Note: the PDK is modified. The flow below ran on IHP SG13G2 with a modified .lib file, in which the cells' delays, pin capacitances and power were randomly rescaled. The results are therefore not those of the original IHP SG13G2. The other PDK files (.lef, .gds, wire RC) are unchanged.

$ cat src/rtl/bf16_pkg.sv
// Shared definitions for the bf16 sequencer: op codes, special values,
// response flag positions and the sequencer state encoding.
package bf16_pkg;

    typedef enum logic [1:0] {
        OP_ADD  = 2'd0,
        OP_SUB  = 2'd1,
        OP_MUL  = 2'd2,
        OP_RSVD = 2'd3
    } op_e;

    localparam logic [15:0] BF16_QNAN    = 16'h7FC0;
    localparam logic [15:0] BF16_POS_INF = 16'h7F80;
    localparam logic [15:0] BF16_NEG_INF = 16'hFF80;

    // Bit positions inside the 3-bit response flag vector {timeout, invalid, fast_path}.
    localparam int FLAG_FAST    = 0;
    localparam int FLAG_INVALID = 1;
    localparam int FLAG_TIMEOUT = 2;

    typedef enum logic [1:0] {
        ST_IDLE      = 2'd0,
        ST_CLASS     = 2'd1,
        ST_CORE_WAIT = 2'd2,
        ST_RESP      = 2'd3
    } state_e;

endpackage

$ cat src/rtl/bf16_operand_class.sv
// Combinational bf16 operand classifier. Subnormals are reported as zero
// because the sequencer flushes them to signed zero.
module bf16_operand_class (
    input  logic [15:0] operand_i,
    output logic        is_nan,
    output logic        is_inf,
    output logic        is_zero,
    output logic        is_normal,
    output logic        sign
);
    logic [7:0] w_exp;
    logic [6:0] w_man;

    assign w_exp     = operand_i[14:7];
    assign w_man     = operand_i[6:0];
    assign sign      = operand_i[15];
    assign is_nan    = (w_exp == 8'hFF) && (w_man != 7'd0);
    assign is_inf    = (w_exp == 8'hFF) && (w_man == 7'd0);
    assign is_zero   = (w_exp == 8'h00);
    assign is_normal = (w_exp != 8'h00) && (w_exp != 8'hFF);

endmodule

$ cat src/rtl/bf16_fpu_sequencer.sv
// Single-issue request sequencer for the bf16 arithmetic core. Special
// operands are resolved locally; everything else is dispatched to the core
// and guarded by a watchdog that returns a quiet NaN on expiry.
module bf16_fpu_sequencer
    import bf16_pkg::*;
#(
    parameter int TIMEOUT_CYCLES = 64,
    parameter int TAG_W          = 4
) (
    input  logic             clk_i,
    input  logic             rst_ni,
    input  logic             req_valid_i,
    output logic             req_ready_o,
    input  logic [1:0]       req_op_i,
    input  logic [15:0]      req_a_i,
    input  logic [15:0]      req_b_i,
    input  logic [TAG_W-1:0] req_tag_i,
    output logic             core_start_o,
    output logic [1:0]       core_op_o,
    output logic [15:0]      core_a_o,
    output logic [15:0]      core_b_o,
    input  logic             core_done_i,
    input  logic [15:0]      core_result_i,
    output logic             resp_valid_o,
    input  logic             resp_ready_i,
    output logic [15:0]      resp_result_o,
    output logic [TAG_W-1:0] resp_tag_o,
    output logic [2:0]       resp_flags_o
);
    localparam int               CNT_W    = $clog2(TIMEOUT_CYCLES);
    localparam logic [CNT_W-1:0] CNT_LAST = CNT_W'(TIMEOUT_CYCLES - 1);

    state_e            r_state, w_next_state;
    op_e               r_op;
    logic [15:0]       r_a, r_b;
    logic [TAG_W-1:0]  r_tag;
    logic [CNT_W-1:0]  r_cnt;
    logic [1:0]        r_core_op;
    logic [15:0]       r_core_a, r_core_b;
    logic [15:0]       r_result;
    logic [2:0]        r_flags;

    logic              w_is_mul, w_is_sub;
    logic [15:0]       w_eff_b;
    logic [1:0]        w_dispatch_op;
    logic              w_a_nan, w_a_inf, w_a_zero, w_a_normal, w_a_sign;
    logic              w_b_nan, w_b_inf, w_b_zero, w_b_normal, w_b_sign;
    logic              w_fast, w_invalid;
    logic [15:0]       w_fast_result;
    logic              w_req_ready, w_dispatch, w_timeout;

    // SUB is handled as ADD of the sign-flipped B everywhere downstream.
    assign w_is_mul      = (r_op == OP_MUL);
    assign w_is_sub      = (r_op == OP_SUB);
    assign w_eff_b       = {r_b[15] ^ w_is_sub, r_b[14:0]};
    assign w_dispatch_op = w_is_mul ? OP_MUL : OP_ADD;

    bf16_operand_class u_class_a (
        .operand_i (r_a),
        .is_nan    (w_a_nan),
        .is_inf    (w_a_inf),
        .is_zero   (w_a_zero),
        .is_normal (w_a_normal),
        .sign      (w_a_sign)
    );

    bf16_operand_class u_class_b (
        .operand_i (w_eff_b),
        .is_nan    (w_b_nan),
        .is_inf    (w_b_inf),
        .is_zero   (w_b_zero),
        .is_normal (w_b_normal),
        .sign      (w_b_sign)
    );

    // Only a pair of normal operands needs the core.
    assign w_fast = ~(w_a_normal & w_b_normal);

    // Special-case result, evaluated in priority order.
    always_comb begin
        // NOTE: every combinational output gets a default first so no path can infer a latch.
        w_invalid     = 1'b0;
        w_fast_result = BF16_QNAN;
        if (w_a_nan || w_b_nan) begin
            w_fast_result = BF16_QNAN;
        end else if (!w_is_mul && w_a_inf && w_b_inf && (w_a_sign != w_b_sign)) begin
            w_invalid = 1'b1;
        end else if (w_is_mul && ((w_a_inf && w_b_zero) || (w_a_zero && w_b_inf))) begin
            w_invalid = 1'b1;
        end else if (!w_is_mul && w_a_inf) begin
            w_fast_result = r_a;
        end else if (!w_is_mul && w_b_inf) begin
            w_fast_result = w_eff_b;
        end else if (w_is_mul && (w_a_inf || w_b_inf)) begin
            w_fast_result = (w_a_sign ^ w_b_sign) ? BF16_NEG_INF : BF16_POS_INF;
        end else if (w_is_mul && (w_a_zero || w_b_zero)) begin
            w_fast_result = {w_a_sign ^ w_b_sign, 15'h0000};
        end else if (!w_is_mul && w_a_zero && w_b_zero) begin
            w_fast_result = {w_a_sign & w_b_sign, 15'h0000};
        end else if (!w_is_mul && w_a_zero) begin
            w_fast_result = w_eff_b;
        end else if (!w_is_mul && w_b_zero) begin
            w_fast_result = r_a;
        end
    end

    assign w_timeout = (r_cnt == CNT_LAST);

    // Next-state and handshake decode.
    always_comb begin
        w_next_state = r_state;
        w_req_ready  = 1'b0;
        w_dispatch   = 1'b0;
        case (r_state)
            ST_IDLE: begin
                w_req_ready = 1'b1;
                if (req_valid_i) w_next_state = ST_CLASS;
            end
            ST_CLASS: begin
                if (w_fast) begin
                    w_next_state = ST_RESP;
                end else begin
                    w_dispatch   = 1'b1;
                    w_next_state = ST_CORE_WAIT;
                end
            end
            ST_CORE_WAIT: begin
                if (core_done_i || w_timeout) w_next_state = ST_RESP;
            end
            ST_RESP: begin
                if (resp_ready_i) w_next_state = ST_IDLE;
            end
            default: w_next_state = ST_IDLE;
        endcase
    end

    // State register.
    always_ff @(posedge clk_i) begin
        // NOTE: sequential state uses non-blocking assignments so every register samples pre-edge values.
        if (!rst_ni) r_state <= ST_IDLE;
        else         r_state <= w_next_state;
    end

    // Request capture, core operand hold, watchdog counter and response registers.
    always_ff @(posedge clk_i) begin
        // NOTE: datapath registers are reset too, because they drive ports that must read 0 after reset.
        if (!rst_ni) begin
            r_op      <= OP_ADD;
            r_a       <= '0;
            r_b       <= '0;
            r_tag     <= '0;
            r_cnt     <= '0;
            r_core_op <= '0;
            r_core_a  <= '0;
            r_core_b  <= '0;
            r_result  <= '0;
            r_flags   <= '0;
        end else begin
            if (w_req_ready && req_valid_i) begin
                r_op  <= op_e'(req_op_i);
                r_a   <= req_a_i;
                r_b   <= req_b_i;
                r_tag <= req_tag_i;
            end
            if (w_dispatch) begin
                r_core_op <= w_dispatch_op;
                r_core_a  <= r_a;
                r_core_b  <= w_eff_b;
                r_cnt     <= '0;
            end else if (r_state == ST_CORE_WAIT) begin
                r_cnt <= r_cnt + CNT_W'(1);
            end
            if (r_state == ST_CLASS && w_fast) begin
                r_result               <= w_fast_result;
                r_flags                <= '0;
                r_flags[FLAG_FAST]     <= 1'b1;
                r_flags[FLAG_INVALID]  <= w_invalid;
            end else if (r_state == ST_CORE_WAIT && core_done_i) begin
                r_result <= core_result_i;
                r_flags  <= '0;
            end else if (r_state == ST_CORE_WAIT && w_timeout) begin
                r_result              <= BF16_QNAN;
                r_flags               <= '0;
                r_flags[FLAG_TIMEOUT] <= 1'b1;
            end
        end
    end

    // Core operands are live in the start cycle and held by registers afterwards.
    assign core_start_o  = w_dispatch;
    assign core_op_o     = w_dispatch ? w_dispatch_op : r_core_op;
    assign core_a_o      = w_dispatch ? r_a : r_core_a;
    assign core_b_o      = w_dispatch ? w_eff_b : r_core_b;

    assign req_ready_o   = w_req_ready;
    assign resp_valid_o  = (r_state == ST_RESP);
    assign resp_result_o = r_result;
    assign resp_tag_o    = r_tag;
    assign resp_flags_o  = r_flags;

endmodule
$ cat config.mk
export PLATFORM = ihp-sg13g2
export DESIGN_NAME = bf16_fpu_sequencer
export DESIGN_NICKNAME = d
export VERILOG_FILES = /design/src/rtl/bf16_pkg.sv /design/src/rtl/bf16_operand_class.sv /design/src/rtl/bf16_fpu_sequencer.sv
export SDC_FILE = /design/constraint.sdc
export NUM_CORES = 1
export LEC_CHECK = 0
export BUFFER_PORTS_ARGS = -buffer_cell sg13g2_buf_2
export CORE_MARGIN = 20
export CORE_UTILIZATION = 50
export CTS_BUF_LIST = sg13g2_buf_4 sg13g2_buf_8
export CTS_CLUSTER_DIAMETER = 100
export DETAILED_ROUTE_END_ITERATION = 10
export LIB_FILES = /design/modified/sg13g2_stdcell_typ_1p20V_25C.lib
export PLACE_DENSITY = 0.72
export SYNTH_ARGS = -nofsm -noshare
export SYNTH_HDL_FRONTEND = slang
export SYNTH_SLANG_ARGS = --single-unit
$ cat constraint.sdc
create_clock -name clk_i -period 3.87 [get_ports clk_i]
set_input_delay 0.1935 -clock clk_i [delete_from_list [all_inputs] [get_ports clk_i]]
set_output_delay 0.1935 -clock clk_i [all_outputs]
set_load 0.1 [all_outputs]
$ cat ihp-sg13g2_excerpts/config.mk
# From ihp-sg13g2/config.mk (excerpt)
# The design's config.mk overrides what is set with ?=.
export DONT_USE_CELLS += \
sg13g2_lgcp_1 \
sg13g2_sighold \
sg13g2_slgcp_1 \
sg13g2_dfrbp_2
export MIN_ROUTING_LAYER    ?= Metal2
export MAX_ROUTING_LAYER    ?= Metal5
$ cat ihp-sg13g2_excerpts/tech.lef
# From ihp-sg13g2/lef/sg13g2_tech.lef (excerpt)
LAYER Metal1
  TYPE ROUTING ;
  DIRECTION HORIZONTAL ;
  PITCH 0.42 ;
  WIDTH 0.16 ;
END Metal1
LAYER Metal2
  TYPE ROUTING ;
  DIRECTION VERTICAL ;
  PITCH 0.48 ;
  WIDTH 0.20 ;
END Metal2
LAYER Metal3
  TYPE ROUTING ;
  DIRECTION HORIZONTAL ;
  PITCH 0.42 ;
  WIDTH 0.20 ;
END Metal3
LAYER Metal4
  TYPE ROUTING ;
  DIRECTION VERTICAL ;
  PITCH 0.48 ;
  WIDTH 0.20 ;
END Metal4
LAYER Metal5
  TYPE ROUTING ;
  DIRECTION HORIZONTAL ;
  PITCH 0.42 ;
  WIDTH 0.20 ;
END Metal5
# From ihp-sg13g2/lef/sg13g2_stdcell.lef (excerpt)
SITE CoreSite
  CLASS CORE ;
  SIZE 0.48 BY 3.78 ;
END CoreSite
$ cat ihp-sg13g2_excerpts/setRC.tcl
# From ihp-sg13g2/setRC.tcl (excerpt)
# Resistance in kohm and capacitance in pF, per um of wire. Final timing uses extracted values instead.
set_layer_rc -layer Metal2 -resistance 2.53519E-03 -capacitance 1.69121E-04
set_layer_rc -layer Metal3 -resistance 1.54329E-03 -capacitance 1.82832E-04
set_layer_rc -layer Metal4 -resistance 6.31424E-04 -capacitance 1.66454E-04
set_layer_rc -layer Metal5 -resistance 6.84051E-04 -capacitance 8.57431E-05
set_wire_rc -signal -resistance 2.07259E-03 -capacitance 1.73072E-04
set_wire_rc -clock -resistance 2.48603E-03 -capacitance 1.44812E-04
$ cat ihp-sg13g2_excerpts/modified/cells.lib
/* modified .lib (not the original values) */
/* Excerpt of the modified library that the flow read. It holds, for a selection of cell families,
   the type with the most instances after synthesis of run 1. Some cells of the worst setup path
   after synthesis of run 1 are included. Delay tables are given for some arcs of that path, cut to
   the rows and columns near its slews and loads. Of an arc's conditions, only those that set its
   delay on the path are kept. Further tables are examples, with their first few index points only.
   Other cells, attributes and tables are omitted. */
/* /design/modified/sg13g2_stdcell_typ_1p20V_25C.lib (modified) */
library (sg13g2_stdcell_typ_1p20V_25C) {
  delay_model : table_lookup;
  capacitive_load_unit (1,pf);
  leakage_power_unit : "1pW";
  time_unit : "1ns";
  voltage_unit : "1V";
  nom_voltage : 1.2;
  power_lut_template (POWER_7x7ds1) {
    variable_1 : input_transition_time;
    variable_2 : total_output_net_capacitance;
  }
  lu_table_template (TIMING_DELAY_7x7ds1) {
    variable_1 : input_net_transition;
    variable_2 : total_output_net_capacitance;
  }
  power_lut_template (passive_POWER_7x1ds1) {
    variable_1 : input_transition_time;
  }
  cell (sg13g2_a21oi_1) {
    area : 9.072;
    cell_leakage_power : 203.769;
    pin (Y) {
      direction : "output";
      function : "!((A1*A2)+B1)";
      internal_power () {
        related_pin : "B1";
        rise_power (POWER_7x7ds1) {
          index_1 ("0.0186, 0.0966, 0.174");
          index_2 ("0.001, 0.0234");
          values ( \
            "0.00171973, 0.00206285", \
            "0.00167415, 0.00187201", \
            "0.00179224, 0.00181331" \
          );
        }
      }
    }
    pin (A1) {
      direction : "input";
      capacitance : 0.00283308;
      rise_capacitance : 0.00280676;
      fall_capacitance : 0.0028594;
    }
    pin (A2) {
      direction : "input";
      capacitance : 0.00286652;
      rise_capacitance : 0.00291007;
      fall_capacitance : 0.00282297;
    }
    pin (B1) {
      direction : "input";
      capacitance : 0.00270559;
      rise_capacitance : 0.00277187;
      fall_capacitance : 0.00263932;
    }
  }
  cell (sg13g2_a22oi_1) {
    area : 10.8486;
    pin (Y) {
      direction : "output";
      function : "!((A1*A2)+(B1*B2))";
      timing () {
        related_pin : "B1";
        timing_sense : negative_unate;
        timing_type : combinational;
        when : "(A1 * !A2)";
        cell_rise (TIMING_DELAY_7x7ds1) {
          index_1 ("0.0186, 0.0966, 0.174");
          index_2 ("0.001, 0.0234, 0.039");
          values ( \
            "0.0997713, 0.331249, 0.489101", \
            "0.153289, 0.394147, 0.552487", \
            "0.189793, 0.454359, 0.613977" \
          );
        }
      }
    }
    pin (A1) {
      direction : "input";
      capacitance : 0.00291739;
      rise_capacitance : 0.00289574;
      fall_capacitance : 0.00293905;
    }
    pin (A2) {
      direction : "input";
      capacitance : 0.00290995;
      rise_capacitance : 0.00295824;
      fall_capacitance : 0.00286167;
    }
    pin (B1) {
      direction : "input";
      capacitance : 0.0028556;
      rise_capacitance : 0.00298455;
      fall_capacitance : 0.00272666;
    }
    pin (B2) {
      direction : "input";
      capacitance : 0.00283447;
      rise_capacitance : 0.00289406;
      fall_capacitance : 0.00277488;
    }
  }
  cell (sg13g2_and2_1) {
    area : 9.072;
    cell_leakage_power : 247.698;
    pin (X) {
      direction : "output";
      function : "(A*B)";
    }
    pin (A) {
      direction : "input";
      capacitance : 0.00287309;
      rise_capacitance : 0.00287514;
      fall_capacitance : 0.00287104;
    }
    pin (B) {
      direction : "input";
      capacitance : 0.00286582;
      rise_capacitance : 0.00292613;
      fall_capacitance : 0.0028055;
    }
  }
  cell (sg13g2_and4_1) {
    area : 14.5152;
    pin (X) {
      direction : "output";
      function : "(A*B*C*D)";
      timing () {
        related_pin : "D";
        timing_sense : positive_unate;
        timing_type : combinational;
        cell_fall (TIMING_DELAY_7x7ds1) {
          index_1 ("0.0186, 0.0966, 0.174");
          index_2 ("0.001, 0.0234");
          values ( \
            "0.126862, 0.227254", \
            "0.193919, 0.295137", \
            "0.24128, 0.344936" \
          );
        }
      }
    }
    pin (A) {
      direction : "input";
      capacitance : 0.00267784;
      rise_capacitance : 0.00266273;
      fall_capacitance : 0.00269295;
    }
    pin (B) {
      direction : "input";
      capacitance : 0.00282024;
      rise_capacitance : 0.00285919;
      fall_capacitance : 0.00278128;
    }
    pin (C) {
      direction : "input";
      capacitance : 0.00281504;
      rise_capacitance : 0.00286452;
      fall_capacitance : 0.00276557;
    }
    pin (D) {
      direction : "input";
      capacitance : 0.00282404;
      rise_capacitance : 0.00288418;
      fall_capacitance : 0.00276389;
    }
  }
  cell (sg13g2_buf_1) {
    area : 7.2576;
    cell_leakage_power : 252.626;
    pin (X) {
      direction : "output";
      function : "A";
      timing () {
        related_pin : "A";
        timing_sense : positive_unate;
        timing_type : combinational;
        cell_fall (TIMING_DELAY_7x7ds1) {
          index_1 ("0.0966, 0.174");
          index_2 ("0.001, 0.0234, 0.039");
          values ( \
            "0.152157, 0.253002, 0.315211", \
            "0.187649, 0.290966, 0.353369" \
          );
        }
      }
    }
    pin (A) {
      direction : "input";
      capacitance : 0.00187861;
      rise_capacitance : 0.00190297;
      fall_capacitance : 0.00185426;
    }
  }
  cell (sg13g2_dfrbpq_1) {
    area : 48.9888;
    cell_leakage_power : 929.139;
    pin (Q) {
      direction : "output";
      function : "IQ";
      timing () {
        related_pin : "CLK";
        timing_sense : non_unate;
        timing_type : rising_edge;
        cell_fall (TIMING_DELAY_7x7ds1) {
          index_1 ("0.0186, 0.0966");
          index_2 ("0.001, 0.0234");
          values ( \
            "0.242227, 0.328315", \
            "0.301274, 0.387559" \
          );
        }
      }
    }
    pin (CLK) {
      direction : "input";
      capacitance : 0.00293586;
      rise_capacitance : 0.00314751;
      fall_capacitance : 0.00268893;
      internal_power () {
        rise_power (passive_POWER_7x1ds1) {
          index_1 ("0.0186, 0.0966");
          values ( \
            "0.0082851, 0.00799537" \
          );
        }
      }
    }
    pin (D) {
      direction : "input";
      capacitance : 0.0015048;
      rise_capacitance : 0.0014941;
      fall_capacitance : 0.0015155;
    }
    pin (RESET_B) {
      direction : "input";
      capacitance : 0.00539186;
      rise_capacitance : 0.00540239;
      fall_capacitance : 0.00538308;
    }
    ff (IQ,IQN) {
      clear : "RESET_B'";
      clocked_on : "CLK";
      next_state : "D";
    }
  }
  cell (sg13g2_inv_1) {
    area : 5.4432;
    cell_leakage_power : 135.457;
    pin (Y) {
      direction : "output";
      function : "!(A)";
      timing () {
        related_pin : "A";
        timing_sense : negative_unate;
        timing_type : combinational;
        cell_rise (TIMING_DELAY_7x7ds1) {
          index_1 ("0.0186, 0.0966");
          index_2 ("0.001, 0.0234, 0.039");
          values ( \
            "0.0271454, 0.112064, 0.169141", \
            "0.0525801, 0.16814, 0.227491" \
          );
        }
      }
    }
    pin (A) {
      direction : "input";
      capacitance : 0.00235131;
      rise_capacitance : 0.00239374;
      fall_capacitance : 0.00230888;
    }
  }
  cell (sg13g2_mux2_1) {
    area : 18.144;
    cell_leakage_power : 389.216;
    pin (X) {
      direction : "output";
      function : "(!S*A0)+(S*A1)";
      timing () {
        related_pin : "A0";
        timing_sense : positive_unate;
        timing_type : combinational;
        cell_rise (TIMING_DELAY_7x7ds1) {
          index_1 ("0.0186, 0.0966, 0.174");
          index_2 ("0.001, 0.0234, 0.039");
          values ( \
            "0.116644, 0.220909, 0.286447", \
            "0.169077, 0.273834, 0.339514", \
            "0.204757, 0.310833, 0.376725" \
          );
        }
      }
      internal_power () {
        related_pin : "S";
        rise_power (POWER_7x7ds1) {
          index_1 ("0.0186, 0.0966");
          index_2 ("0.001, 0.0234");
          values ( \
            "0.0056276, 0.00586357", \
            "0.00557097, 0.00579497" \
          );
        }
      }
    }
    pin (A0) {
      direction : "input";
      capacitance : 0.00216883;
      rise_capacitance : 0.00220195;
      fall_capacitance : 0.0021357;
    }
    pin (A1) {
      direction : "input";
      capacitance : 0.00225;
      rise_capacitance : 0.00228298;
      fall_capacitance : 0.00221701;
    }
    pin (S) {
      direction : "input";
      capacitance : 0.00393924;
      rise_capacitance : 0.00397534;
      fall_capacitance : 0.00390314;
    }
  }
  cell (sg13g2_nand2_1) {
    area : 7.2576;
    cell_leakage_power : 194.989;
    pin (Y) {
      direction : "output";
      function : "!(A*B)";
    }
    pin (A) {
      direction : "input";
      capacitance : 0.00239532;
      rise_capacitance : 0.00242994;
      fall_capacitance : 0.0023607;
    }
    pin (B) {
      direction : "input";
      capacitance : 0.00247184;
      rise_capacitance : 0.0025697;
      fall_capacitance : 0.00237397;
    }
  }
  cell (sg13g2_nand3b_1) {
    area : 12.7008;
    pin (Y) {
      direction : "output";
      function : "!(!A_N*B*C)";
      timing () {
        related_pin : "C";
        timing_sense : negative_unate;
        timing_type : combinational;
        cell_fall (TIMING_DELAY_7x7ds1) {
          index_1 ("0.0966, 0.174, 0.3294");
          index_2 ("0.001, 0.0234");
          values ( \
            "0.110788, 0.295036", \
            "0.132509, 0.328936", \
            "0.162828, 0.387238" \
          );
        }
      }
    }
    pin (A_N) {
      direction : "input";
      capacitance : 0.00184472;
      rise_capacitance : 0.00186959;
      fall_capacitance : 0.00181985;
    }
    pin (B) {
      direction : "input";
      capacitance : 0.00246766;
      rise_capacitance : 0.0025554;
      fall_capacitance : 0.00237993;
    }
    pin (C) {
      direction : "input";
      capacitance : 0.00248157;
      rise_capacitance : 0.00258225;
      fall_capacitance : 0.00238088;
    }
  }
  cell (sg13g2_nor2_1) {
    area : 7.2576;
    cell_leakage_power : 164.189;
    pin (Y) {
      direction : "output";
      function : "!(A+B)";
      timing () {
        related_pin : "A";
        timing_sense : negative_unate;
        timing_type : combinational;
        cell_rise (TIMING_DELAY_7x7ds1) {
          index_1 ("0.0186, 0.0966");
          index_2 ("0.001, 0.0234");
          values ( \
            "0.0662777, 0.273209", \
            "0.103665, 0.322383" \
          );
        }
      }
    }
    pin (A) {
      direction : "input";
      capacitance : 0.00243254;
      rise_capacitance : 0.00240974;
      fall_capacitance : 0.00245534;
    }
    pin (B) {
      direction : "input";
      capacitance : 0.00233525;
      rise_capacitance : 0.00239422;
      fall_capacitance : 0.00227627;
    }
  }
  cell (sg13g2_o21ai_1) {
    area : 9.072;
    cell_leakage_power : 193.759;
    pin (Y) {
      direction : "output";
      function : "!((A1+A2)*B1)";
      timing () {
        related_pin : "A1";
        timing_sense : negative_unate;
        timing_type : combinational;
        cell_rise (TIMING_DELAY_7x7ds1) {
          index_1 ("0.0186, 0.0966, 0.174, 0.3294");
          index_2 ("0.039, 0.0648, 0.108");
          values ( \
            "0.496476, 0.762027, 1.20715", \
            "0.545508, 0.811434, 1.25622", \
            "0.587699, 0.85394, 1.29872", \
            "0.670637, 0.939848, 1.38545" \
          );
        }
      }
    }
    pin (A1) {
      direction : "input";
      capacitance : 0.00367499;
      rise_capacitance : 0.00377596;
      fall_capacitance : 0.00357402;
    }
    pin (A2) {
      direction : "input";
      capacitance : 0.00364125;
      rise_capacitance : 0.00384502;
      fall_capacitance : 0.00343749;
    }
    pin (B1) {
      direction : "input";
      capacitance : 0.0034985;
      rise_capacitance : 0.00359659;
      fall_capacitance : 0.00340041;
    }
  }
  cell (sg13g2_or3_1) {
    area : 12.7008;
    cell_leakage_power : 169.473;
    pin (X) {
      direction : "output";
      function : "(A+B+C)";
      timing () {
        related_pin : "A";
        timing_sense : positive_unate;
        timing_type : combinational;
        cell_rise (TIMING_DELAY_7x7ds1) {
          index_1 ("0.0186, 0.0966, 0.174");
          index_2 ("0.001, 0.0234, 0.039");
          values ( \
            "0.120075, 0.245886, 0.327187", \
            "0.196122, 0.322667, 0.403893", \
            "0.247825, 0.376401, 0.457556" \
          );
        }
      }
    }
    pin (A) {
      direction : "input";
      capacitance : 0.00194567;
      rise_capacitance : 0.00195361;
      fall_capacitance : 0.00193775;
    }
    pin (B) {
      direction : "input";
      capacitance : 0.00189572;
      rise_capacitance : 0.00192328;
      fall_capacitance : 0.00186816;
    }
    pin (C) {
      direction : "input";
      capacitance : 0.00180231;
      rise_capacitance : 0.00187454;
      fall_capacitance : 0.00173009;
    }
  }
  cell (sg13g2_tiehi) {
    area : 7.2576;
    cell_leakage_power : 69.0987;
    pin (L_HI) {
      direction : "output";
      function : "1";
    }
  }
  cell (sg13g2_xor2_1) {
    area : 14.5152;
    cell_leakage_power : 382.571;
    pin (X) {
      direction : "output";
      function : "(A^B)";
      timing () {
        related_pin : "A";
        timing_sense : non_unate;
        timing_type : combinational;
        cell_rise (TIMING_DELAY_7x7ds1) {
          index_1 ("0.0186, 0.0966, 0.174");
          index_2 ("0.001, 0.0234, 0.039");
          values ( \
            "0.0675351, 0.219267, 0.323188", \
            "0.100441, 0.257332, 0.361591", \
            "0.120577, 0.289374, 0.394506" \
          );
        }
      }
    }
    pin (A) {
      direction : "input";
      capacitance : 0.00557291;
      rise_capacitance : 0.00563924;
      fall_capacitance : 0.00550657;
    }
    pin (B) {
      direction : "input";
      capacitance : 0.00498154;
      rise_capacitance : 0.00506027;
      fall_capacitance : 0.00490282;
    }
  }
}
Results with the modified .lib:
; The excerpt's cells in the synthesized netlist of run 1
[synth_cells_by_type]
columns = cell, count, total_area_um2
row1 = dfrbpq_1, 99, 4849.9
row2 = nand2_1, 55, 399.2
row3 = a21oi_1, 53, 480.8
row4 = and2_1, 42, 381.0
row5 = buf_1, 40, 290.3
row6 = mux2_1, 30, 544.3
row7 = a22oi_1, 25, 271.2
row8 = o21ai_1, 19, 172.4
row9 = nor2_1, 13, 94.3
row10 = inv_1, 11, 59.9
row11 = and4_1, 8, 116.1
row12 = or3_1, 6, 76.2
row13 = xor2_1, 4, 58.1
row14 = nand3b_1, 3, 38.1
row15 = tiehi, 1, 7.3
row16 = other types (16), 127, 1393.5
row17 = all cells, 536, 9232.5

; Worst setup path after synthesis of run 1, arc by arc
; No wires, ideal clock.
[synth_launch]
path_type = register to register
launch_clock_arrival_ns = 0.0000
[synth_path_arcs]
columns = cell, arc, edges, in_slew_ns, fanout, output_load_pF, arc_delay_ns
row1 = dfrbpq_1, CLK -> Q, rise -> fall, 0.0000, 1, 0.0021, 0.2325
row2 = buf_2, A -> X, fall -> fall, 0.0279, 7, 0.0167, 0.1539
row3 = and4_1, D -> X, fall -> fall, 0.0688, 3, 0.0078, 0.2006
row4 = a22oi_1, B1 -> Y, fall -> rise, 0.0650, 3, 0.0110, 0.2370
row5 = nand3b_1, C -> Y, rise -> fall, 0.2353, 1, 0.0018, 0.1524
row6 = buf_1, A -> X, fall -> fall, 0.0995, 4, 0.0086, 0.1875
row7 = buf_2, A -> X, fall -> fall, 0.0686, 10, 0.0280, 0.2154
row8 = o21ai_1, A1 -> Y, fall -> rise, 0.0992, 2, 0.1029, 1.2054
row9 = and2_1, B -> X, rise -> rise, 1.5282, 1, 0.0015, 0.4484
[synth_path_end]
t_arrival_ns = 3.0332
t_required_ns = 3.6513
path_slack_ns = 0.6182

Results with the modified .lib:
==> flow_metrics.tcl, run 1 <==
set metrics [dict create \
    drt-initial-drc-count 261 \
    final_nets 883 \
    dp_hpwl_um 16400 \
    core_area_um2 17900 \
    drt_pass1_iterations 4 \
    path_class "reg -> out" \
    cts.reportedPaths.clkPinSlew_ps 80 \
    grt_pass1_wl_um 33300 \
    hold_viol_final 0 \
    wl_per_cell_um 25.8 \
    drc_errors 0 \
    synth_cell_type_count 31 \
    max_freq_mhz 276 \
    gr-total-overflow 0 \
    holdWs_ps 29.1 \
    synth_ff_type "dfrbpq_1" \
    critPathLaunchType "flop" \
    crit_required_ps 3680 \
    tap_cells 0 \
    drt-total-wl_um 21500 \
    gp_congestion 0.541 \
    grt_max_degree 17 \
    cts_root_buf "buf_4" \
    setup_viol 0 \
    numCtsBuffers 17 \
    cts_sinks 99 \
    syn_area_per_cell_um2 17.2 \
    period_share_pct 93.7 \
    grt_pass1_vias 4862 \
    leakagePower_nw 638 \
    status "complete, but fails checks" \
    slew_violations 0 \
    io_pins 119 \
    ff2ff_setup_slack_ps 510 \
    drive_gt1_share_pct 18.8 \
    fin_skew_ps 11.4 \
    cellPowerDensity_nw_per_um2 177 \
    multiInputGateArea_um2 3840 \
    fin_crit_ps 3620 \
    antenna_cells 0 \
    drtAntennaViolNets 0 \
    cts_tree "built" \
    core.rowCount 35 \
    vias 4714 \
    synthCells 536 \
    syn_area_um2 9230 \
    grtUsageTotal_pct 9.44 \
    clock_latency_ps 630 \
    crit_arrival_ps 3430 \
    layout-area-overhead-vs-synth_pct 34.7 \
    start_util_pct 51.6 \
    die_x_um 176 \
    viasPerCell 5.65 \
    nFillCells 859 \
    htreeDepth 4 \
    worst-path-max-fanout 8 \
    register_area_um2 4850 \
    holdCritPathClass "in -> reg" \
    cap_violations 0 \
    violations "fanout limit" \
    die_h_um 176 \
    ir_drop_v 0.00145 \
    seq_area_frac_synth_pct 52.5 \
    cts_buffer_depth 2 \
    place.port_buffers 118 \
    final_core_util_pct 69.4 \
    cp-end-kind "primary output" \
    synth_warnings 1 \
    worstMarginPinSlew_ps 512 \
    die_area_um2 30900 \
    synth-seq-cells 99 \
    drv_fanout 1 \
    relSlewSlack_pct 79.6 \
    antenna_found_initial 0 \
]
[placed cells by master (no fill, tap or decap)]
cell type	Yosys	routed
mux2_1	30	30
a221oi_1	10	10
nor2b_1	9	9
buf_4	6	15
nor4_1	6	6
nand4_1	6	6
or3_1	6	6
o21ai_1	19	19
nand3b_1	3	3
nor2_1	13	13
dfrbpq_1	99	99
buf_2	8	120
nand2b_1	4	4
and3_1	2	2
nand2_1	55	55
a21oi_2	2	2
buf_1	40	48
buf_8	1	16
xnor2_1	3	3
a22oi_1	25	25
and2_1	42	42
xor2_1	4	4
tiehi	1	99
nor4_2	3	3
nand3_1	44	44
a21o_1	12	12
nor3_1	10	10
and4_1	8	8
nand2_2	1	1
a21oi_1	53	53
inv_1	11	11
dlygate4sd3_1	0	57
[metal layers]
metal	vias up	wire length, um	part of all wire [%]	global-route usage [%]
Metal4	2	565	2.6	0.235
Metal1	2452	-	-	-
Metal5	-	3	0.014	0
Metal3	99	9280	43	14.6
Metal2	2161	11700	54	24.1
[state kept, by name, summed over array words and instances (netlist names)]
| register | flops |
|---|---|
| resp_result_o | 16 |
| r_state | 2 |
| r_cnt | 6 |
| r_core_op | 2 |
| r_core_b | 16 |
| resp_flags_o | 3 |
| r_core_a | 16 |
| r_a | 16 |
| resp_tag_o | 4 |
| r_op | 2 |
| r_b | 16 |
[final cells by class]
| cell class | instances | area share (%) |
|---|---|---|
| flip-flops and latches | 99 | 39.0 |
| multi-input cells | 370 | 30.9 |
| repair buffers | 226 | 19.2 |
| tie cells | 99 | 5.78 |
| clock buffers | 30 | 4.67 |
| inverters | 11 | 0.482 |
[power by group]
| group | switching (mW) | total, mW | internal (mW) |
|---|---|---|---|
| clock network | 0.268 | 0.541 | 0.273 |
| logic | 0.391 | 0.522 | 0.131 |
| registers | 0.0432 | 1.14 | 1.10 |
| total | 0.702 | 2.20 | 1.50 |
[cell usage after synthesis (3+ instances only)]
cell       n  area share, %
nand2_1   55            4.3
mux2_1    30            5.9
and4_1     8            1.3
nor4_2     3           0.71
dfrbpq_1  99             53
nor4_1     6           0.71
nand4_1    6           0.71
o21ai_1   19            1.9
xnor2_1    3           0.47
buf_1     40            3.1
nand3b_1   3           0.41
nand2b_1   4           0.39
buf_2      8           0.79
a22oi_1   25            2.9
a21o_1    12            1.7
a221oi_1  10            1.6
nor2_1    13            1.0
or3_1      6           0.83
and2_1    42            4.1
nand3_1   44            4.3
a21oi_1   53            5.2
nor3_1    10           0.98
buf_4      6           0.94
xor2_1     4           0.63
nor2b_1    9           0.88
inv_1     11           0.65
[what timing repair did]
item / in CTS / in global routing
hold buffers: 56 / 1
gates resized for setup: 0 / 4
setup endpoints to repair: 0 / 27
setup buffers: 0 / 1
hold endpoints to repair: 57 / 1
[worst max-delay path, stage by stage (launching register included)]
cell and delay, ps:
dfrbpq_1 430, and4_1 430, a22oi_1 290, nand3b_1 170, buf_1 290, buf_1 440
mux2_1 370, buf_2 380
[metrics by stage]
stage               area [um^2]  TNS, ps  total power [mW]  cells  worst slack (ps)
floorplan                  9940        0              1.53    634               618
global placement          10900        0              1.64    747               906
detailed placement        10900        0              1.65    747               731
CTS                       12400        0              2.20    833              2.40
global route              12400    -62.1              2.29    835             -27.9
finish                    12400        0              2.21    835               245
[logic make-up (layout without fill, tap and decap cells)]
logic type             count (synthesis)  after routing  share of synthesized area [%]
AND/OR/NAND/NOR                      212            212                           21.1
AO/OA/AOI/OAI                        121            121                           13.5
flip-flops                            99             99                           52.5
buffers and inverters                 66            267                           5.78
multiplexers                          30             30                           5.90
XOR/XNOR                               7              7                           1.10
other                                  1             99                         0.0786
[path summary, 6_finish.rpt]
path | startpoint | endpoint | cells after the start
max | r_a[12] | core_b_o[1] | 7
max reg2reg | r_state[1] | r_b[13] | 8
min reg2reg | r_cnt[4] | r_cnt[4] | 2
min | core_result_i[2] | resp_result_o[2] | 3
No activity file was read; power rests on OpenSTA's default activity.
==> inputs of run 2 (changes only) <==
--- a/config.mk
+++ b/config.mk
@@ -6,13 +6,15 @@
 export NUM_CORES = 1
 export LEC_CHECK = 0
 export BUFFER_PORTS_ARGS = -buffer_cell sg13g2_buf_2
+export CORE_ASPECT_RATIO = 0.8
 export CORE_MARGIN = 20
 export CORE_UTILIZATION = 50
 export CTS_BUF_LIST = sg13g2_buf_4 sg13g2_buf_8
 export CTS_CLUSTER_DIAMETER = 100
 export DETAILED_ROUTE_END_ITERATION = 10
 export LIB_FILES = /design/modified/sg13g2_stdcell_typ_1p20V_25C.lib
-export PLACE_DENSITY = 0.72
+export PLACE_DENSITY = 0.75
+export SLEW_MARGIN = 20
 export SYNTH_ARGS = -nofsm -noshare
 export SYNTH_HDL_FRONTEND = slang
 export SYNTH_SLANG_ARGS = --single-unit
==> constraint.sdc (replaced) <==
create_clock -name clk_i -period 3.3 [get_ports clk_i]
set_input_delay 0.165 -clock clk_i [delete_from_list [all_inputs] [get_ports clk_i]]
set_output_delay 0.165 -clock clk_i [all_outputs]
set_load 0.1 [all_outputs]
Results with the modified .lib:
==> run 2 against run 1 <==
  * The run still ends with fanout limit unresolved
  * Critical path depth down 1
  * Clock skew down 5.4 ps
  * Wire length down 4.8%
  * Worst setup slack worse by 27 ps
  * Power up 16%
  * Utilization down 3.6 points
  * Via count down 4.9%
==> flow_metrics.tcl, run 2 (synthesis results as in run 1) <==
set metrics [dict create \
    status "complete, but fails checks" \
    violations "fanout limit" \
    grt_pass1_vias 4691 \
    fin_skew_ps 6.04 \
    dp_slack_ps 321 \
    die_area_um2 31000 \
    crit_required_ps 3130 \
    gr-total-overflow 0 \
    final_core_util_pct 65.8 \
    drc_errors 0 \
    antenna_found_initial 0 \
    cts_root_buf "buf_8" \
    grt_pass1_wl_um 31300 \
    cp-end-kind "primary output" \
    worstReg2RegStart "r_b[13]" \
    cellPowerDensity_nw_per_um2 219 \
    drv_fanout 1 \
    viasPerCell 5.68 \
    worstMarginPinSlew_ps 514 \
    cts_buffer_depth 2 \
    drt_pass1_iterations 6 \
    slew_violations 0 \
    hold_path_depth 3 \
    period_share_pct 93.4 \
    die_x_um 192 \
    drtAntennaViolNets 0 \
    r2r_cells 8 \
    cap_violations 0 \
    drt-metal2-wl_um 10500 \
    p_total_mw 2.56 \
    cts.reportedPaths.clkPinSlew_ps 60 \
    clock_latency_ps 430 \
    path_class "reg -> out" \
    wl_metal4_um 527 \
    final_cell_mix "buf_2, dfrbpq_1, tiehi" \
    dpl-instance-area_um2 10900 \
    die_h_um 162 \
    drt-total-wl_um 20500 \
    drt-initial-drc-count 313 \
    final_nets 837 \
    htreeDepth 4 \
    vias 4485 \
    drive_gt1_share_pct 20.3 \
    fin_crit_ps 3080 \
    hold_viol_final 0 \
    holdCritPathClass "in -> reg" \
    ir_drop_v 0.00384 \
    antenna_cells 0 \
    cts_hold_buf 0 \
    critPathLaunchType "flop" \
    numCtsBuffers 17 \
    io_pins 119 \
    r2r-end "resp_result_o[12]" \
    min_from "req_b_i[1]" \
    holdPathEnd "r_b[1]" \
    relSlewSlack_pct 79.5 \
    grtUsageTotal_pct 8.88 \
    ff2ff_setup_slack_ps 280 \
    leakagePower_nw 641 \
    final_area_um2 11700 \
    tns_ps 0 \
    core_area_um2 17800 \
    grt_max_degree 17 \
    place.port_buffers 118 \
    core.rowCount 31 \
    cts_tree "built" \
    dp_cells 752 \
    layout-area-overhead-vs-synth_pct 26.7 \
    instances_no_fill 789 \
    worst-path-max-fanout 6 \
    metal3WireLength_um 9440 \
    crit_arrival_ps 2920 \
    setup_viol 0 \
    cts_sinks 99 \
    max_freq_mhz 324 \
    routed.top_layer "Metal5" \
    layout_commonest_cell "buf_2" \
    dp_hpwl_um 16500 \
    timing.final.ws_setup_ps 218 \
    start_util_pct 51.9 \
    holdWs_ps 32.3 \
    gp_congestion 0.534 \
    tap_cells 0 \
    wl_per_cell_um 26.0 \
]
-- run 2: cell types whose count changed in the layout (fill, tap and decap cells not counted) --
cell | previous run | this run
buf_4 | 15 | 28
dlygate4sd3_1 | 57 | 0
buf_8 | 16 | 18
buf_1 | 48 | 57
buf_2 | 120 | 107
nor4_2 | 3 | 4
nor4_1 | 6 | 5
-- run 2: how the worst max path moves through the flow --
stage	to	from	depth (start not counted)
floorplan	r_core_op[1]	r_a[13]	8
global placement	core_a_o[0]	r_b[13]	7
detailed placement	core_b_o[3]	r_b[13]	7
CTS	core_b_o[14]	r_b[13]	7
global route	core_a_o[7]	r_b[13]	6
finish	core_a_o[7]	r_b[13]	6
-- run 2: area by class of cell --
class,count,area [um^2]
Multi-Input combinational cell,370,3850
Fill cell,909,6080
Timing Repair Buffer,180,1630
Clock buffer,30,590
Tie cell,99,719
Sequential cell,99,4850
Inverter,11,59.9
-- run 2: repair_timing --
action	CTS	global route
resized for setup	11	9
setup buffers	1	6
pin swaps	1	5
endpoints found under the setup margin	14	29
-- run 2: worst max-delay path: stages, from the launching register on --
cell and delay [ps]:
dfrbpq_1 380, nor4_2 400, a22oi_1 300, nand3b_1 260
buf_1 380, mux2_1 370, buf_2 390
-- run 2: routing by layer --
layer / vias to the layer above / global-route usage [%]
Metal1: 2362 / -
Metal4: 9 / 0.0578
Metal3: 126 / 15.0
Metal2: 1988 / 21.2
Metal5: - / 0
-- run 2: power by group --
| group | switching, mW | internal (mW) |
|---|---|---|
| Combinational | 0.458 | 0.139 |
| Sequential | 0.0495 | 1.29 |
| Clock | 0.303 | 0.321 |
==> inputs of run 3 (changes only) <==
--- a/config.mk
+++ b/config.mk
@@ -5,6 +5,7 @@
 export SDC_FILE = /design/constraint.sdc
 export NUM_CORES = 1
 export LEC_CHECK = 0
+export ABC_AREA = 1
 export BUFFER_PORTS_ARGS = -buffer_cell sg13g2_buf_2
 export CORE_ASPECT_RATIO = 0.8
 export CORE_MARGIN = 20
@@ -13,7 +14,7 @@
 export CTS_CLUSTER_DIAMETER = 100
 export DETAILED_ROUTE_END_ITERATION = 10
 export LIB_FILES = /design/modified/sg13g2_stdcell_typ_1p20V_25C.lib
-export PLACE_DENSITY = 0.75
+export PLACE_DENSITY = 0.74
 export SLEW_MARGIN = 20
 export SYNTH_ARGS = -nofsm -noshare
 export SYNTH_HDL_FRONTEND = slang
Results with the modified .lib:
==> run 3 against run 2 <==
  * The flow still finishes with violations (fanout limit)
  * Flip-flop and latch count is the same
  * Non-clock buffer count shrank 16
  * Area after synthesis grew 8.4%
  * Critical path type unchanged
  * Critical path depth grew 8
  * Power grew 27%
  * Clock-buffer cell count is the same
  * Synthesized cell count grew 34%
  * Wire length grew 3.5%
  * Largest cell class unchanged
  * Die area grew 6.5%
  * Critical endpoint is now core_b_o[6]
  * Largest power group unchanged
==> flow_metrics.tcl, run 3 <==
set metrics [dict create \
    status "complete, but fails checks" \
    violations "fanout limit" \
    wl_metal4_um 797 \
    die_h_um 167 \
    fin_skew_ps 11.8 \
    vias 4916 \
    p_total_mw 3.25 \
    drt_pass1_iterations 4 \
    cts_buffer_depth 2 \
    slowest_stage "dfrbpq_1" \
    post_cts_resize_count 2 \
    synth_warnings 1 \
    synth_cell_type_count 26 \
    core_area_um2 19100 \
    dp_hpwl_um 17300 \
    drt-initial-drc-count 227 \
    grtUsageTotal_pct 8.57 \
    place.port_buffers 118 \
    final_nets 1024 \
    viasPerCell 5.04 \
    path_class "reg -> out" \
    max_freq_mhz 325 \
    hold_path_depth 4 \
    leakagePower_nw 717 \
    synth-seq-cells 99 \
    cts_hold_buf 0 \
    drt-metal2-wl_um 10900 \
    worstMarginPinSlew_ps 557 \
    ir_drop_v 0.00454 \
    layout_commonest_cell "nand2_1" \
    drive_gt1_share_pct 22.2 \
    dp_slack_ps 447 \
    period_share_pct 93.3 \
    syn_area_um2 10000 \
    holdCritPathClass "in -> reg" \
    rsz0062_at_grt "false" \
    seq_area_frac_synth_pct 48.4 \
    metal3WireLength_um 9450 \
    syn_area_per_cell_um2 13.9 \
    crit_arrival_ps 2910 \
    clock_latency_ps 440 \
    worst-path-max-fanout 8 \
    antenna_found_initial 0 \
    final_cell_mix "nand2_1, inv_1, buf_2" \
    r2r_cells 14 \
    fin_crit_ps 3080 \
    io_pins 119 \
    antenna_cells 0 \
    synth_area_leader_cell "dfrbpq_1" \
    core.rowCount 32 \
    relSlewSlack_pct 77.8 \
    cp_common_cell "nand2_2" \
    timing.final.ws_setup_ps 221 \
    synth_top_area_share_pct 48.4 \
    cts.reportedPaths.clkPinSlew_ps 70 \
    drv_fanout 1 \
    holdWs_ps 89.5 \
    hold_viol_final 0 \
    synth_ff_type "dfrbpq_1" \
    slew_violations 0 \
    grt_max_degree 17 \
    crit_required_ps 3130 \
    cts_sinks 99 \
    yosysMostFrequentCell "nand2_1" \
    numCtsBuffers 17 \
    crit_chain "nor2_2 -> nand2_2 -> nor2_2 -> nand2_2 -> nand2_2 -> inv_2 -> nand2b_2 -> inv_1 -> nand2_2 -> buf_2 -> buf_1 -> o21ai_1 -> inv_1 -> buf_2" \
    critPathLaunchType "flop" \
    wl_per_cell_um 21.7 \
    synth_commonest_cells "nand2_1, inv_1, dfrbpq_1, o21ai_1, nor2_1" \
    drtAntennaViolNets 0 \
    setup_viol 0 \
    die_area_um2 33000 \
    layout-area-overhead-vs-synth_pct 23.8 \
    synthCells 720 \
    cts_root_buf "buf_8" \
    nFillCells 1018 \
    drc_errors 0 \
    grt_pass1_wl_um 32600 \
    htreeDepth 4 \
    gr-total-overflow 0 \
    cap_violations 0 \
    cpPeakStageDelay_ps 410 \
    tap_cells 0 \
    cts_tree "built" \
    synth_area_leaders "dfrbpq_1, nand2_1, o21ai_1" \
    tns_ps 0 \
    drt-total-wl_um 21200 \
    cts_setup_buffers 0 \
    cp-end-kind "primary output" \
    gp_congestion 0.546 \
    grt_pass1_vias 5056 \
    cellPowerDensity_nw_per_um2 262 \
    start_util_pct 52.4 \
    die_x_um 198 \
]
==> run 3: cell types whose count changed after synthesis, sizes merged, moves of 42 or more <==
cell	previous run	this run
nor2	13	85
and2	42	0
inv	11	120
o21ai	19	76
nand2b	4	63
nand2	56	150
==> run 3: power by group <==
| group | total (mW) | switching (mW) | internal (mW) |
|---|---|---|---|
| clock network | 0.632 | 0.310 | 0.321 |
| logic | 1.19 | 0.973 | 0.220 |
| registers | 1.43 | 0.0596 | 1.37 |
| total | 3.25 | 1.34 | 1.91 |
==> run 3: worst max-delay path, delay by kind of cell (launching register included) <==
family          cells  cell delay [ps]
buf+inv             6             1080
simple gates        7              760
flops               1              410
compound gates      1              220
==> run 3: layout make-up <==
class / instances / area, um^2 / share of cell area [%]
multi-input combinational: 464 / 4040 / 32.5
clock buffer: 30 / 590 / 4.76
sequential: 99 / 4850 / 39.1
timing repair buffer: 164 / 1530 / 12.3
tie: 99 / 719 / 5.79
inverter: 120 / 679 / 5.47
==> run 3: final timing paths <==
kind / from / slack [ps] / end
min reg2reg: r_core_op[0] / 430 / r_core_op[0]
max: r_a[14] / 220 / core_b_o[6]
min: core_result_i[11] / 90 / resp_result_o[11]
max reg2reg: r_a[14] / 720 / resp_result_o[3]
==> run 3: per-layer routing <==
layer | track usage (%) | share of wire (%) | up-vias
Metal1 | - | - | 2684
Metal2 | 20.7 | 51 | 2120
Metal3 | 14.1 | 45 | 107
Metal4 | 0.280 | 3.8 | 5
Metal5 | 0 | 0.32 | -
==> run 3: stage by stage <==
stage	area, um^2	cells	util, %
6_report	12400	976	64.9
3_5_place_dp	11700	946	61.2
3_3_place_gp	11700	946	61.2
4_1_cts	12300	976	64.3
5_1_grt	12400	976	64.9
2_1_floorplan	10700	818	-
==> run 3: cell families after synthesis <==
family                 count (synthesis)  synth area share (%)
buffers and inverters                156                  11.2
flip-flops                            99                  48.4
other                                  1                0.0725
AO/OA/AOI/OAI                        119                  10.8
AND/OR/NAND/NOR                      342                  29.1
XOR/XNOR                               3                 0.435
